--- src/rtl/lsu_ctrl_if.sv ---
// Data-memory bus between the load/store sequencer (master) and memory (slave).
// Handshake: master raises bus_req with stable bus_* fields; slave ends it with bus_ack or bus_err.
interface lsu_ctrl_if #(
   parameter int W = 32
);
   logic         bus_req;
   logic         bus_we;
   logic [W-1:0] bus_addr;
   logic [3:0]   bus_be;
   logic [W-1:0] bus_wdata;
   logic         bus_ack;
   logic [W-1:0] bus_rdata;
   logic         bus_err;

   modport master (
      output bus_req, bus_we, bus_addr, bus_be, bus_wdata,
      input  bus_ack, bus_rdata, bus_err
   );

   modport slave (
      input  bus_req, bus_we, bus_addr, bus_be, bus_wdata,
      output bus_ack, bus_rdata, bus_err
   );
endinterface

--- src/rtl/lsu_ctrl.sv ---
// Load/store sequencer: one req/ack bus transaction per EX-stage memory op,
// stalling the pipeline, aligning load data and flagging misaligned/bus faults.
module lsu_ctrl #(
   parameter int WORD_SIZE      = 32,
   parameter int TIMEOUT_CYCLES = 255,
   parameter int TO_W           = $clog2(TIMEOUT_CYCLES + 1)
) (
   input  logic                 clk,
   input  logic                 rst_n,
   input  logic                 start,
   input  logic                 mem_read,
   input  logic                 mem_write,
   input  logic [1:0]           data_size,
   input  logic                 data_sign,
   input  logic [WORD_SIZE-1:0] addr,
   input  logic [WORD_SIZE-1:0] wdata,
   output logic                 stall,
   output logic                 done,
   output logic [WORD_SIZE-1:0] rdata,
   output logic                 misaligned,
   output logic                 bus_fault,
   output logic [1:0]           dbg_state,
   lsu_ctrl_if.master           bus
);

   typedef enum logic [1:0] {
      S_IDLE   = 2'd0,
      S_ACCESS = 2'd1,
      S_DONE   = 2'd2,
      S_FAULT  = 2'd3
   } state_t;

   localparam int CW = (TO_W < 1) ? 1 : TO_W;
   localparam logic [CW-1:0] TO_LAST = CW'((TIMEOUT_CYCLES > 0) ? TIMEOUT_CYCLES - 1 : 0);

   state_t               r_state;
   state_t               w_next;
   logic [CW-1:0]        r_cnt;
   logic                 r_cause_mis;
   logic [1:0]           r_off;
   logic [1:0]           r_size;
   logic                 r_sign;
   logic [WORD_SIZE-1:0] r_rdata;
   logic                 r_req;
   logic                 r_we;
   logic [WORD_SIZE-1:0] r_addr;
   logic [3:0]           r_be;
   logic [WORD_SIZE-1:0] r_wdata;

   logic                 w_op;
   logic                 w_mis;
   logic                 w_timeout;
   logic [3:0]           w_be;
   logic [WORD_SIZE-1:0] w_wdata;
   logic [7:0]           w_byte;
   logic [15:0]          w_half;
   logic [WORD_SIZE-1:0] w_ld;

   assign w_op  = start & (mem_read | mem_write);
   assign w_mis = (data_size == 2'b11) |
                  ((data_size == 2'b01) & addr[0]) |
                  ((data_size == 2'b10) & (addr[1:0] != 2'b00));
   assign w_timeout = (TIMEOUT_CYCLES != 0) && (r_cnt == TO_LAST);

   always_comb begin
      w_be    = 4'b1111;
      w_wdata = wdata;
      case (data_size)
         2'b00: begin
            w_be    = 4'b0001 << addr[1:0];
            w_wdata = {4{wdata[7:0]}};
         end
         2'b01: begin
            w_be    = 4'b0011 << {addr[1], 1'b0};
            w_wdata = {2{wdata[15:0]}};
         end
         default: begin
            w_be    = 4'b1111;
            w_wdata = wdata;
         end
      endcase
   end

   // Load lane select uses the offset/size/sign latched at issue, not the live inputs.
   always_comb begin
      w_byte = bus.bus_rdata[7:0];
      case (r_off)
         2'd1:    w_byte = bus.bus_rdata[15:8];
         2'd2:    w_byte = bus.bus_rdata[23:16];
         2'd3:    w_byte = bus.bus_rdata[31:24];
         default: w_byte = bus.bus_rdata[7:0];
      endcase
      w_half = r_off[1] ? bus.bus_rdata[31:16] : bus.bus_rdata[15:0];
      w_ld   = bus.bus_rdata;
      case (r_size)
         2'b00:   w_ld = {{24{~r_sign & w_byte[7]}}, w_byte};
         2'b01:   w_ld = {{16{~r_sign & w_half[15]}}, w_half};
         default: w_ld = bus.bus_rdata;
      endcase
   end

   always_comb begin
      w_next = r_state;
      case (r_state)
         S_IDLE: begin
            if (w_op) w_next = w_mis ? S_FAULT : S_ACCESS;
         end
         S_ACCESS: begin
            if (bus.bus_err)      w_next = S_FAULT;
            else if (bus.bus_ack) w_next = S_DONE;
            else if (w_timeout)   w_next = S_FAULT;
         end
         default: w_next = S_IDLE;
      endcase
   end

   always_ff @(posedge clk or negedge rst_n) begin
      if (!rst_n) r_state <= S_IDLE;
      else        r_state <= w_next;
   end

   always_ff @(posedge clk or negedge rst_n) begin
      if (!rst_n) begin
         r_cnt       <= '0;
         r_cause_mis <= 1'b0;
         r_off       <= 2'b00;
         r_size      <= 2'b00;
         r_sign      <= 1'b0;
         r_rdata     <= '0;
         r_req       <= 1'b0;
         r_we        <= 1'b0;
         r_addr      <= '0;
         r_be        <= 4'b0000;
         r_wdata     <= '0;
      end else begin
         r_rdata <= '0;
         case (r_state)
            S_IDLE: begin
               if (w_op) begin
                  if (w_mis) begin
                     r_cause_mis <= 1'b1;
                  end else begin
                     r_off   <= addr[1:0];
                     r_size  <= data_size;
                     r_sign  <= data_sign;
                     r_we    <= mem_write;
                     r_addr  <= {addr[WORD_SIZE-1:2], 2'b00};
                     r_be    <= w_be;
                     r_wdata <= w_wdata;
                     r_req   <= 1'b1;
                     r_cnt   <= '0;
                  end
               end
            end
            S_ACCESS: begin
               if (r_cnt != {CW{1'b1}}) r_cnt <= r_cnt + CW'(1);
               if (w_next != S_ACCESS) r_req <= 1'b0;
               if (w_next == S_FAULT)  r_cause_mis <= 1'b0;
               if (w_next == S_DONE)   r_rdata <= w_ld;
            end
            default: ;
         endcase
      end
   end

   assign stall      = ((r_state == S_IDLE) & w_op) | (r_state == S_ACCESS);
   assign done       = (r_state == S_DONE);
   assign misaligned = (r_state == S_FAULT) & r_cause_mis;
   assign bus_fault  = (r_state == S_FAULT) & ~r_cause_mis;
   assign rdata      = r_rdata;
   assign dbg_state  = r_state;

   assign bus.bus_req   = r_req;
   assign bus.bus_we    = r_we;
   assign bus.bus_addr  = r_addr;
   assign bus.bus_be    = r_be;
   assign bus.bus_wdata = r_wdata;

endmodule
--- src/flat_wrapper.sv ---
// flat-port wrapper written by rule: the top's interface ports become plain ports
module lsu_ctrl_flat 
#(
   parameter int WORD_SIZE      = 32,
   parameter int TIMEOUT_CYCLES = 255,
   parameter int TO_W           = $clog2(TIMEOUT_CYCLES + 1)
)
  (clk, rst_n, start, mem_read, mem_write, data_size, data_sign, addr, wdata, stall, done, rdata, misaligned, bus_fault, dbg_state, bus_bus_req, bus_bus_we, bus_bus_addr, bus_bus_be, bus_bus_wdata, bus_bus_ack, bus_bus_rdata, bus_bus_err);
  lsu_ctrl_if bus_i ();
  input  logic clk;
  input  logic rst_n;
  input  logic start;
  input  logic mem_read;
  input  logic mem_write;
  input  logic [1:0] data_size;
  input  logic data_sign;
  input  logic [WORD_SIZE-1:0] addr;
  input  logic [WORD_SIZE-1:0] wdata;
  output logic stall;
  output logic done;
  output logic [WORD_SIZE-1:0] rdata;
  output logic misaligned;
  output logic bus_fault;
  output logic [1:0] dbg_state;
  output wire logic [$bits(bus_i.bus_req)-1:0] bus_bus_req;
  output wire logic [$bits(bus_i.bus_we)-1:0] bus_bus_we;
  output wire logic [$bits(bus_i.bus_addr)-1:0] bus_bus_addr;
  output wire logic [$bits(bus_i.bus_be)-1:0] bus_bus_be;
  output wire logic [$bits(bus_i.bus_wdata)-1:0] bus_bus_wdata;
  input wire logic [$bits(bus_i.bus_ack)-1:0] bus_bus_ack;
  input wire logic [$bits(bus_i.bus_rdata)-1:0] bus_bus_rdata;
  input wire logic [$bits(bus_i.bus_err)-1:0] bus_bus_err;
  assign bus_bus_req = bus_i.bus_req;
  assign bus_bus_we = bus_i.bus_we;
  assign bus_bus_addr = bus_i.bus_addr;
  assign bus_bus_be = bus_i.bus_be;
  assign bus_bus_wdata = bus_i.bus_wdata;
  assign bus_i.bus_ack = bus_bus_ack;
  assign bus_i.bus_rdata = bus_bus_rdata;
  assign bus_i.bus_err = bus_bus_err;
  lsu_ctrl #(.WORD_SIZE(WORD_SIZE), .TIMEOUT_CYCLES(TIMEOUT_CYCLES), .TO_W(TO_W)) u_core (.clk(clk), .rst_n(rst_n), .start(start), .mem_read(mem_read), .mem_write(mem_write), .data_size(data_size), .data_sign(data_sign), .addr(addr), .wdata(wdata), .stall(stall), .done(done), .rdata(rdata), .misaligned(misaligned), .bus_fault(bus_fault), .dbg_state(dbg_state), .bus(bus_i));
endmodule
--- config.mk ---
export PLATFORM = asap7
export DESIGN_NAME = lsu_ctrl_flat
export DESIGN_NICKNAME = d
export VERILOG_FILES = /design/src/rtl/lsu_ctrl_if.sv /design/src/rtl/lsu_ctrl.sv /design/src/flat_wrapper.sv
export SDC_FILE = /design/constraint.sdc
export NUM_CORES = 1
export LEC_CHECK = 0
export BUFFER_PORTS_ARGS = -buffer_cell BUFx4_ASAP7_75t_R
export CAP_MARGIN = 5
export CORE_UTILIZATION = 48
export CORNER = WC
export DETAILED_ROUTE_END_ITERATION = 10
export GPL_TIMING_DRIVEN = 0
export PLACE_DENSITY = 0.78
export SYNTH_ARGS = -nofsm -noshare
export SYNTH_HDL_FRONTEND = slang
export SYNTH_SLANG_ARGS = --single-unit
--- constraint.sdc ---
# times in ps, capacitances in fF
create_clock -name clk -period 349 [get_ports clk]
set_input_delay 69.8 -clock clk [delete_from_list [all_inputs] [get_ports clk]]
set_output_delay 69.8 -clock clk [all_outputs]
set_load 10 [all_outputs]
== After elaboration in Yosys (flattened, before gate mapping) ==
Cells that the tools add are included.

* $add $sub $neg: 1
* Multipliers: 0
* Divide/modulo/power cells: 0
* Order comparisons: 0
* Equal/unequal tests: 21
* Shift operators: 2
* Muxes and demuxes: 25
* Bitwise logic cells: 15
* Reductions and logical operators: 9

{| class="wikitable"
|+ Operators by type and width
! kind !! number
|-
| case mux 32 bit (2 select lines) || 2
|-
| 2-to-1 mux 32 bit || 2
|-
| 2-to-1 mux 8 bit || 3
|-
| case mux 8 bit (3 select lines) || 1
|-
| == test 2 bit (second input constant) || 8
|-
| 2-to-1 mux 16 bit || 1
|-
| case mux 8 bit (2 select lines) || 1
|-
| inequality test 2 x 1 -> 1 bit (second input constant) || 6
|-
| AND reduction 4 bit || 3
|-
| 2-to-1 mux 2 bit || 5
|-
| adder 8 x 1 -> 8 bit (second input constant) || 1
|-
| AND 1 bit || 8
|-
| == test 2 x 1 -> 1 bit (second input constant) || 4
|-
| == test 8 bit (second input constant) || 1
|-
| inequality test 8 bit (second input constant) || 1
|-
| case mux 4 bit (2 select lines) || 1
|-
| logical NOT 2 bit || 3
|-
| 2-to-1 mux 1 bit || 6
|-
| bitwise OR 1 bit || 4
|-
| case mux 1 bit (2 select lines) || 2
|-
| case mux 2 bit (2 select lines) || 1
|-
| nonzero test 2 bit || 2
|-
| << shifter 1 x 2 -> 4 bit (first input constant) || 1
|-
| << shifter 2 x 2 -> 4 bit (first input constant) || 1
|-
| other kinds (3) || 5
|}

* Register bits after elaboration: 116
* Bits in latches: 0
* Bits in writable memories: 0
* ROM bits: 0
* Memories kept: 0

== Depth between registers and ports, before layout ==
Gate-level depths: netlist of run 1.

* Depth in word-level cells: 10
* Mapped depth: 7

== Worst setup path before layout of run 1 ==
OpenSTA, ideal clock, no wires.

* Path kind: reg-to-reg
* Start point: register u_core.r_state[0], in the netlist u_core.dbg_state[0]
* End point: register u_core.r_rdata[21], in the netlist u_core.rdata[21]
* Arrival: 372.6 ps
* Required time: 314.9 ps
* Slack: -57.7 ps
* Cell stages (with the launch flop): 6
* Clock period less this slack: 406.7 ps
* Path through: DFFASRHQNx1 -> INVx3 -> AND4x1 -> BUFx2 -> BUFx2 -> OA21x2

* Cells in the longest elaborated chain, start to end: 7
* Elaborated cells on any way between the ends: 10

{| class="wikitable"
|+ RTL lines
! element !! line !! text
|-
| start, declared || lsu_ctrl.sv:36 || <nowiki>state_t r_state;</nowiki>
|-
| start signal, assigned || lsu_ctrl.sv:119 || <nowiki>else r_state <= w_next;</nowiki>
|-
| 2-to-1 mux 2 bit || lsu_ctrl.sv:111 || <nowiki>else if (w_timeout) w_next = S_FAULT;</nowiki>
|-
| 2-to-1 mux 2 bit || lsu_ctrl.sv:110 || <nowiki>else if (bus.bus_ack) w_next = S_DONE;</nowiki>
|-
| 2-to-1 mux 2 bit || lsu_ctrl.sv:109 || <nowiki>if (bus.bus_err) w_next = S_FAULT;</nowiki>
|-
| case mux 2 bit (2 select lines) || lsu_ctrl.sv:104 || <nowiki>case (r_state)</nowiki>
|-
| == test 2 bit || lsu_ctrl.sv:159 || <nowiki>if (w_next == S_DONE) r_rdata <= w_ld;</nowiki>
|-
| 2-to-1 mux 32 bit || lsu_ctrl.sv:159 ||
|-
| 2-to-1 mux 32 bit * || lsu_ctrl.sv:137 || <nowiki>case (r_state)</nowiki>
|-
| end signal, assigned || lsu_ctrl.sv:159 ||
|-
| end, declared || lsu_ctrl.sv:43 || <nowiki>logic [WORD_SIZE-1:0] r_rdata;</nowiki>
|}

Mark *: on every way between the ends. The rest lies on a longest branch, timed or not.
A chain may end at the register's enable or synchronous reset.

== Worst setup path in the final report of run 1 ==
* Start point: register u_core.r_state[1], in the netlist u_core.dbg_state[1]
* End point: register u_core.r_cnt[7]

* Cells in the longest elaborated chain, start to end: 3
* Elaborated cells on any way between the ends: 8

{| class="wikitable"
|+ RTL lines
! element !! line !! text
|-
| == test 2 x 1 -> 1 bit or logical NOT 2 bit (tied branches) || lsu_ctrl.sv:137 ||
|-
| inequality test 2 x 1 -> 1 bit (no line), or another cell as far along || n/a ||
|-
| AND reduction 4 bit (no line) || n/a ||
|-
| end signal, assigned || lsu_ctrl.sv:156 || <nowiki>if (r_cnt != {CW{1'b1}}) r_cnt <= r_cnt + CW'(1);</nowiki>
|-
| end, declared || lsu_ctrl.sv:38 || <nowiki>logic [CW-1:0] r_cnt;</nowiki>
|}

Several ways; a longest one is shown, not always the timed one.

==> reports/qor.yml, run 1 <==
cp.required_ps: 434
cp_common_cell: "BUFx6f"
clock_power_share_pct: 15.0
dp_hpwl_um: 1760
nets: 1229
grt_pass1_wl_um: 3760
initial_utilization_pct: 48.7
violations: "negative setup slack"
die_w_um: 15.9
synth.avg_cell_area_um2: 0.138
tightest_slew_ps: 150
crit_fanout: 6
fin_tns_setup_ps: -6641
power.leakage_nw: 2140
ir_drop_uv: 5180
hold_viol: 0
num_io_pins: 214
drt-pass1-iter-count: 4
p_comb_share_pct: 62.7
min_period_ps: 434
slew_violations: 0
fmax_mhz: 2310
die_area_um2: 253
min_path_type: "primary input to flip-flop"
diodes: 0
setup_viol: 143
timing.hold.ws_ps: 6.77
core_area_um2: 190
die_y_um: 15.9
cts-root-buf: "BUFx4"
clock_latency_ps: 124
route.m4.wl_um: 333
crit_path_end_kind: "flip-flop"
yosysSeqAreaShare_pct: 47.4
grt_max_degree: 36
synth_area_um2: 92.8
via_per_inst: 6.46
worst_slack_ps: -84.7
worstPathCellList: "BUFx6f -> BUFx6f -> BUFx6f -> NAND2x2 -> OR4x1 -> BUFx6f -> BUFx12f -> AO21x1 -> OAI22x1"
p_switching_w: 0.000993
row_count: 51
wl_um: 2550
fillCellCount: 828
clock_path_buffers: 2
finish.utilization_pct: 78.6
port_buffers: 208
relSlewSlack_pct: 53.3
p_sw_share_pct: 43.2
drive_gt1_share_pct: 56.3
grt_usage_pct: 11.9
ys_seq_elements: 116
rsz0062_at_grt: "true"
num_vias: 7993
synthDistinctLibCells: 38
p_seq_share_pct: 22.3
yosys-top-cells-area: "DFFASRHQNx1, AND2x2, OA21x2"
async_flop_share_pct: 100
place_congestion: 0.588
status: "finished with violations"
ant_nets: 0
p_per_area_nw_per_um2: 15400
m2_length_um: 822
area_delta_synth_final_pct: 61.3
critical-path-max-stage-delay_ps: 91
finalCritPeriodShare_pct: 124
path_clk_slew_ps: 22
criticalPathCategory: "flip-flop to flip-flop"
drcViolationCount: 0
cp_slowest_cell: "DFFASRHQNx1"
numCtsBuffers: 17
syn_inst: 671
drtIter0Drc: 193
grt_overflow_total: 0
synth.top_cell.area_share_pct: 47.4
htree_levels: 4
maxCapViolCount: 0
skew_ps: 10.3
arrival_ps: 518
internal_power_w: 0.00130
clock_sinks: 116
cts_tree: "done"
synth_area_leader_cell: "DFFASRHQNx1"
wl_m3_um: 1260
grt_pass1_vias: 7500
worstSetupStartpointType: "flip-flop"
synth_warnings: 1
synth_flop_cell: "DFFASRHQNx1"
wl_per_cell_um: 2.06
[kinds of logic after synthesis]
| kind of cell | after synthesis | share of synthesized area [%] |
|---|---|---|
| compound gates | 211 | 25.6 |
| buf+inv | 176 | 10.5 |
| simple gates | 164 | 16.1 |
| flops | 116 | 47.4 |
| xor+xnor | 2 | 0.346 |
| other cells | 2 | 0.0943 |
[per-stage QoR]
step                      power, W  worst slack [ps]  instances  instance area (um2)
after global placement     0.00164             -75.2       1097                  123
after floorplan            0.00136             -52.9        787                 98.5
final                      0.00230             -84.7       1238                  150
after detailed placement   0.00165             -75.9       1100                  124
after CTS                  0.00221             -83.0       1197                  143
after global routing       0.00236             -95.9       1238                  150
[flip-flops by register name, indices dropped and copies added, names as in the netlist]
register	flops
u_core.bus.bus_be	4
u_core.r_cnt	8
u_core.bus.bus_we	1
u_core.rdata	32
u_core.r_sign	1
u_core.r_size	2
u_core.r_cause_mis	1
u_core.r_off	2
u_core.bus.bus_addr	30
u_core.bus.bus_wdata	32
u_core.dbg_state	2
u_core.bus.bus_req	1
[critical path, delay by kind of cell (launching register included)]
| kind | cells | cell delay [ps] |
|---|---|---|
| DFF | 1 | 91 |
| and+or+nand+nor | 2 | 76 |
| buffers and inverters | 5 | 158 |
| AOI/OAI and AO/OA | 2 | 66 |
[area by class of cell]
type	instances	area, um2	area share (%)
Sequential cell	116	44.0	29.4
Timing Repair Buffer	320	39.1	26.1
Clock buffer	26	4.65	3.11
Clock inverter	6	0.467	0.312
Inverter	127	6.24	4.17
Buffer	46	6.63	4.43
Tie cell	118	5.16	3.45
Tap cell	102	2.97	1.99
Multi-Input combinational cell	377	40.5	27.0
[path summary, 6_finish.rpt]
| check | start | end | slack, ps | cells past startpoint |
|---|---|---|---|---|
| worst max-delay path | u_core.dbg_state[1] | u_core.r_cnt[7] | -85 | 9 |
| worst min-delay path | addr[1] | u_core.bus.bus_be[0] | 7 | 3 |
| worst max register to register | u_core.dbg_state[1] | u_core.r_cnt[7] | -85 | 9 |
| worst min register to register | u_core.r_cnt[7] | u_core.r_cnt[7] | 83 | 1 |
| max in group asynchronous | rst_n | u_core.bus.bus_wdata[15] | 239 | 5 |
| min in group asynchronous | rst_n | u_core.rdata[9] | 12 | 4 |
[Yosys cell counts (11+ instances only)]
cell type,instances
OA21x2,62
AOI21x1,19
AO21x1,64
OA211x2,23
NAND2x1,33
OR3x1,14
INVx1,126
BUFx2,38
AND2x2,74
OR2x2,11
DFFASRHQNx1,116
NOR2x1,11
[layout by cell type (no fill, tap or decap), drive strengths merged]
cell type  count
XOR2           1
OR2           11
AO22           8
TIELO          2
OA31           1
BUF          392
AOI211         4
OA21          62
OAI22          4
XNOR2          1
AO21          64
AO221          2
AND2          74
AOI221         3
AND4           8
NAND3          1
AOI21         19
OR4            4
NOR3           2
AO211          2
DFFASRHQN    116
OAI21          5
NOR2          11
AO222          5
OR3           14
OA211         23
NAND2         33
AO32           5
AO31           4
TIEHI        116
INV          133
AND5           1
AND3           5
[metal layers]
metal | GRT usage (%) | vias to the layer above | part of all wire, %
M5 | 4.57 | 0 | 5.6
M1 | - | 2972 | -
M2 | 24.8 | 4271 | 32
M6 | 0 | 0 | 0
M7 | 0 | - | 0
M3 | 23.8 | 608 | 49
M4 | 5.31 | 142 | 13
[power groups by stage]
stage / Clock [W] / Combinational [W] / Sequential, W
final: 0.000344 / 0.00144 / 0.000513
after global routing: 0.000358 / 0.00148 / 0.000519
after CTS: 0.000347 / 0.00135 / 0.000506
after detailed placement: 0 / 0.00113 / 0.000519
after global placement: 0 / 0.00113 / 0.000519
after floorplan: 0 / 0.000853 / 0.000510
[timing repair]
action | in CTS | in global routing
gates resized for setup | 293 | 113
setup buffers | 49 | 43
hold buffers | 8 | 2
cloned | 10 | 3
pin swaps | 22 | 18
endpoints found under the hold margin | 26 | 2
setup endpoints to repair | 207 | 220
(Power assumes the default switching activity.)
==> run 2, diff against run 1 <==
Clock period 349 ps to 370 ps, I/O delays scaled along.
==> reports/qor.yml, run 2 (synthesized netlist as in run 1, its figures left out) <==
initial_utilization_pct: 48.7  # unchanged
rrSetupSlack_ps: -51  # +34 ps
final_common_cell: "BUFx4"
final_cell_mix: "BUFx4, INVx1, DFFASRHQNx1, TIEHIx1, BUFx2"
ant_nets: 0  # unchanged
area_delta_synth_final_pct: 57.0
tightest_slew_ps: 124  # -26.1 ps
wl_per_cell_um: 2.04  # -1.0%
dp_hpwl_um: 1730  # -1.4%
min_path_type: "primary input to flip-flop"
nets: 1199  # -2.4%
place_congestion: 0.585  # -0.49%
drive_gt1_share_pct: 51.6  # -4.7 points
dp_cells: 1099  # -0.091%
cp.required_ps: 296  # -138 ps
timing.hold.ws_ps: 9.33  # +2.57 ps
min_period_ps: 434
status: "finished with violations"
grt_pass1_wl_um: 3690  # -1.8%
clock_path_buffers: 2  # unchanged
worst_slack_ps: -64.5  # +20.2 ps
grt_max_degree: 47  # +31%
maxCapViolCount: 0  # unchanged
reg2reg_from: "u_core.dbg_state[0]"
criticalPathCategory: "flip-flop to primary output"
crit_path_end_kind: "primary output"
rr_endpoint: "u_core.r_cnt[7]"
final_cells: 1206  # -2.6%
grt_overflow_total: 0  # unchanged
path_clk_slew_ps: 20  # about the same
power.leakage_nw: 2030  # -5.2%
holdCritStartpoint: "addr[0]"
fin_tns_setup_ps: -3042  # +3599 ps
die_y_um: 15.9  # unchanged
p_per_area_nw_per_um2: 14300  # -7.1%
htree_levels: 4  # unchanged
r2r_cells: 7  # -2
finalCritPeriodShare_pct: 117
arrival_ps: 360  # -158 ps
hold_viol: 0  # unchanged
fin_area_um2: 146  # -2.7%
crit_fanout: 5  # -1
grt_usage_pct: 11.7  # -0.22 points
num_io_pins: 214  # unchanged
diodes: 0  # unchanged
wl_um: 2460  # -3.6%
setup_viol: 104  # -27%
clock_latency_ps: 122  # -2 ps
hold_end: "u_core.bus.bus_be[0]"
placed_cell_area_um2: 123  # -0.44%
skew_ps: 7.29  # -3.01 ps
numCtsBuffers: 17  # unchanged
rsz0062_at_grt: "true"
relSlewSlack_pct: 61.4  # +8.1 points
via_per_inst: 6.46  # about the same
worstSetupStartpointType: "flip-flop"
cts-root-buf: "BUFx4"
die_w_um: 15.9  # unchanged
clock_sinks: 116  # unchanged
whs_path_depth: 3  # unchanged
ir_drop_uv: 4340  # -16%
cts_tree: "done"
slew_violations: 0  # unchanged
post-place-ws_ps: -52.5  # +23.4 ps
core_area_um2: 190  # unchanged
row_count: 51  # unchanged
fmax_mhz: 2300
die_area_um2: 253  # unchanged
drcViolationCount: 0  # unchanged
drt-pass1-iter-count: 4  # unchanged
num_vias: 7793  # -2.5%
port_buffers: 208  # unchanged
grt_pass1_vias: 7337  # -2.2%
violations: "negative setup slack"
drtIter0Drc: 186  # -3.6%
run 2: per-stage QoR:
stage / total power, W / util (%)
after CTS: 0.00199 / 73.9
final: 0.00208 / 76.5
after global placement: 0.00155 / 64.3
after global routing: 0.00213 / 76.5
after floorplan: 0.00128 / -
after detailed placement: 0.00155 / 64.7
run 2: how the worst max path moves through the flow:
| stage | startpoint | cells after the start | endpoint |
|---|---|---|---|
| 2_1_floorplan | u_core.r_cnt[1] | 6 | u_core.r_cnt[3] |
| 3_5_place_dp | u_core.dbg_state[0] | 5 | u_core.bus.bus_we |
| 4_1_cts | u_core.dbg_state[0] | 3 | misaligned |
| 6_report | u_core.dbg_state[0] | 3 | misaligned |
| 3_3_place_gp | u_core.dbg_state[0] | 5 | u_core.bus.bus_we |
| 5_1_grt | u_core.dbg_state[1] | 4 | misaligned |
run 2: power by group:
| group | internal (W) | switching, W | total [W] |
|---|---|---|---|
| clock | 0.000203 | 0.000114 | 0.000317 |
| sequential | 0.000425 | 0.0000496 | 0.000475 |
| combinational | 0.000542 | 0.000743 | 0.00129 |
run 2: per-layer routing:
layer,global-route usage (%),wire (um),vias to the layer above
M1,-,-,2910
M2,23.9,773,4168
M3,23.4,1230,572
M4,5.66,319,143
M5,4.62,141,0
M6,0,0,0
M7,0,0,-
run 2: timing repair:
| action | 4_1_cts | 5_1_grt |
|---|---|---|
| endpoints found under the hold margin | 43 | 7 |
| endpoints found under the setup margin | 130 | 186 |
| setup buffers | 45 | 21 |
| gates cloned | 11 | 2 |
| pin swaps | 22 | 17 |
| hold buffers | 5 | 3 |
run 2: cell type report:
cell class / instances / area (um2)
repair buffers: 293 / 34.5
flip-flops and latches: 116 / 44.0
plain buffers: 43 / 6.55
inverters: 127 / 5.73
clock inverters: 2 / 0.160
fillers: 870 / 44.7
well taps: 102 / 2.97
tie cells: 118 / 5.16
clock buffers: 28 / 4.77
multi-input cells: 377 / 41.8
run 2: worst max-delay path: stages, from the launching register on:
cell         delay (ps)
DFFASRHQNx1         122
OR3x1                57
INVx1                20
BUFx6f               36
==> run 3, diff against run 2 <==
Settings changed: CORE_UTILIZATION 48 to 49, CTS_BUF_LIST set to BUFx4_ASAP7_75t_R, PLACE_DENSITY 0.78 to 0.8.
==> reports/qor.yml, run 3 (synthesized netlist as in run 1, its figures left out) <==
clock_latency_ps: 107  # -15 ps
grt_pass1_vias: 7307  # -0.41%
grt_max_degree: 35  # -26%
ir_drop_uv: 4230  # -2.7%
htree_levels: 4  # unchanged
worstSetupEndpoint: "misaligned"
maxCapViolCount: 0  # unchanged
min_period_ps: 413  # -21.1 ps
finish.utilization_pct: 72.6  # -4.0 points
rsz0062_at_grt: "true"
via_per_inst: 6.49  # +0.44%
num_vias: 7704  # -1.1%
row_count: 50  # -2.0%
relSlewSlack_pct: 47.7  # -14 points
status: "finished with violations"
power.leakage_nw: 1670  # -18%
min_path_type: "primary input to asynchronous set/reset pin"
post-place-ws_ps: -51.0  # +1.55 ps
final_cell_mix: "BUFx4, INVx1, DFFASRHQNx1, TIEHIx1, AND2x2"
cp.required_ps: 296  # about the same
diodes: 0  # unchanged
fmax_mhz: 2420  # +5.1%
clock_path_buffers: 2  # unchanged
p_per_area_nw_per_um2: 13900  # -2.9%
cts_tree: "done"
die_area_um2: 248  # -1.8%
multi_input_area_um2: 39.3  # -6.0%
crit_fanout: 5  # unchanged
tightest_slew_ps: 167  # +43.8 ps
path_clk_slew_ps: 33  # +13 ps
hold_viol: 0  # unchanged
initial_utilization_pct: 50.1  # +1.4 points
skew_ps: 8.43  # +1.14 ps
cts-root-buf: "BUFx4"
drtIter0Drc: 183  # -1.6%
drcViolationCount: 0  # unchanged
power_w: 0.00186  # -10%
port_buffers: 208  # unchanged
core_area_um2: 185  # -2.7%
drive_gt1_share_pct: 50.0  # -1.7 points
setup_viol: 75  # -28%
criticalPathCategory: "flip-flop to primary output"
clock_sinks: 116  # unchanged
r2r_cells: 8  # +1
crit_path_end_kind: "primary output"
final_common_cell: "BUFx4"
die_y_um: 15.8  # -0.90%
finalCritPeriodShare_pct: 112  # -5.7 points
grt_pass1_wl_um: 3660  # -0.81%
dp_cells: 1098  # -0.091%
dp_hpwl_um: 1740  # +0.34%
rr_endpoint: "u_core.r_cnt[7]"
ant_nets: 0  # unchanged
nets: 1180  # -1.6%
critPathLaunch: "u_core.dbg_state[0]"
reg2reg_from: "u_core.dbg_state[0]"
grt_overflow_total: 0  # unchanged
area_delta_synth_final_pct: 44.9
violations: "negative setup slack"
wl_per_cell_um: 1.97  # -3.4%
seq_area_um2: 44.0  # unchanged
rrSetupSlack_ps: -40  # +11 ps
die_w_um: 15.8  # -0.90%
worstSetupStartpointType: "flip-flop"
arrival_ps: 339  # -21 ps
num_io_pins: 214  # unchanged
wl_um: 2340  # -4.9%
fillCellCount: 982  # +13%
numCtsBuffers: 17  # unchanged
worst_slack_ps: -43.3  # +21.1 ps
fin_tns_setup_ps: -1537  # +1506 ps
final_cells: 1187  # -1.6%
grt_usage_pct: 11.6  # -0.043 points
slew_violations: 0  # unchanged
drt-pass1-iter-count: 4  # unchanged
place_congestion: 0.584  # -0.24%
==> run 3: changes by cell type in the layout (fill, tap and decap cells not counted), sizes merged <==
cell / delta
AND5: +1
INV: +9
BUF: -27
==> run 3: final cells by class <==
| type | count | area share [%] |
|---|---|---|
| sequential | 116 | 32.7 |
| buffer | 48 | 4.37 |
| timing repair buffer | 268 | 21.2 |
| tap | 100 | 2.17 |
| tie | 118 | 3.84 |
| multi-input combinational | 378 | 29.3 |
| inverter | 127 | 4.23 |
| clock buffer | 21 | 1.60 |
| clock inverter | 11 | 0.575 |
==> run 3: how the worst min path moves through the flow <==
| stage | startpoint | to | depth (start not counted) |
|---|---|---|---|
| global route | rst_n | u_core.rdata[8] | 3 |
| floorplan | rst_n | u_core.bus.bus_addr[10] | 0 |
| global placement | u_core.r_cnt[7] | u_core.r_cnt[7] | 1 |
| finish | rst_n | u_core.rdata[8] | 3 |
| CTS | data_sign | u_core.r_sign | 2 |
| detailed placement | u_core.bus.bus_req | u_core.bus.bus_req | 1 |
==> run 3: layer usage <==
| metal | GRT usage, % | vias up | routed length (um) | share of wire [%] |
|---|---|---|---|---|
| M1 | - | 2879 | - | - |
| M5 | 4.96 | 2 | 146 | 6.2 |
| M3 | 23.1 | 560 | 1140 | 49 |
| M7 | 0 | - | 0 | 0 |
| M6 | 0 | 0 | 0 | 0 |
| M2 | 24.0 | 4117 | 758 | 32 |
| M4 | 5.19 | 146 | 296 | 13 |
==> run 3: per-stage QoR <==
stage               hold slack [ps]  cell area (um2)
floorplan                      45.8             98.1
global placement               81.5              122
detailed placement             82.8              123
CTS                            4.21              131
global route                 -0.122              134
finish                         9.06              134
==> run 3: timing repair <==
action                                 4_1_cts  5_1_grt
setup endpoints to repair                  113      146
resized for setup                           68       50
endpoints found under the hold margin       23        1
hold buffers                                 2        1
setup buffers                               27       23
pin swaps                                    9        6
gates cloned                                 5        0
==> run 3: critical path, stage by stage (launching register included) <==
cell and delay, ps:
DFFASRHQNx1 89, BUFx3 42, OR3x1 46, INVx1 17, BUFx6f 35
==> run 3: power breakdown <==
part | total [W] | internal [W] | switching (W)
sequential | 0.000471 | 0.000424 | 0.0000466
combinational | 0.00120 | 0.000477 | 0.000717
clock | 0.000196 | 0.0000874 | 0.000108
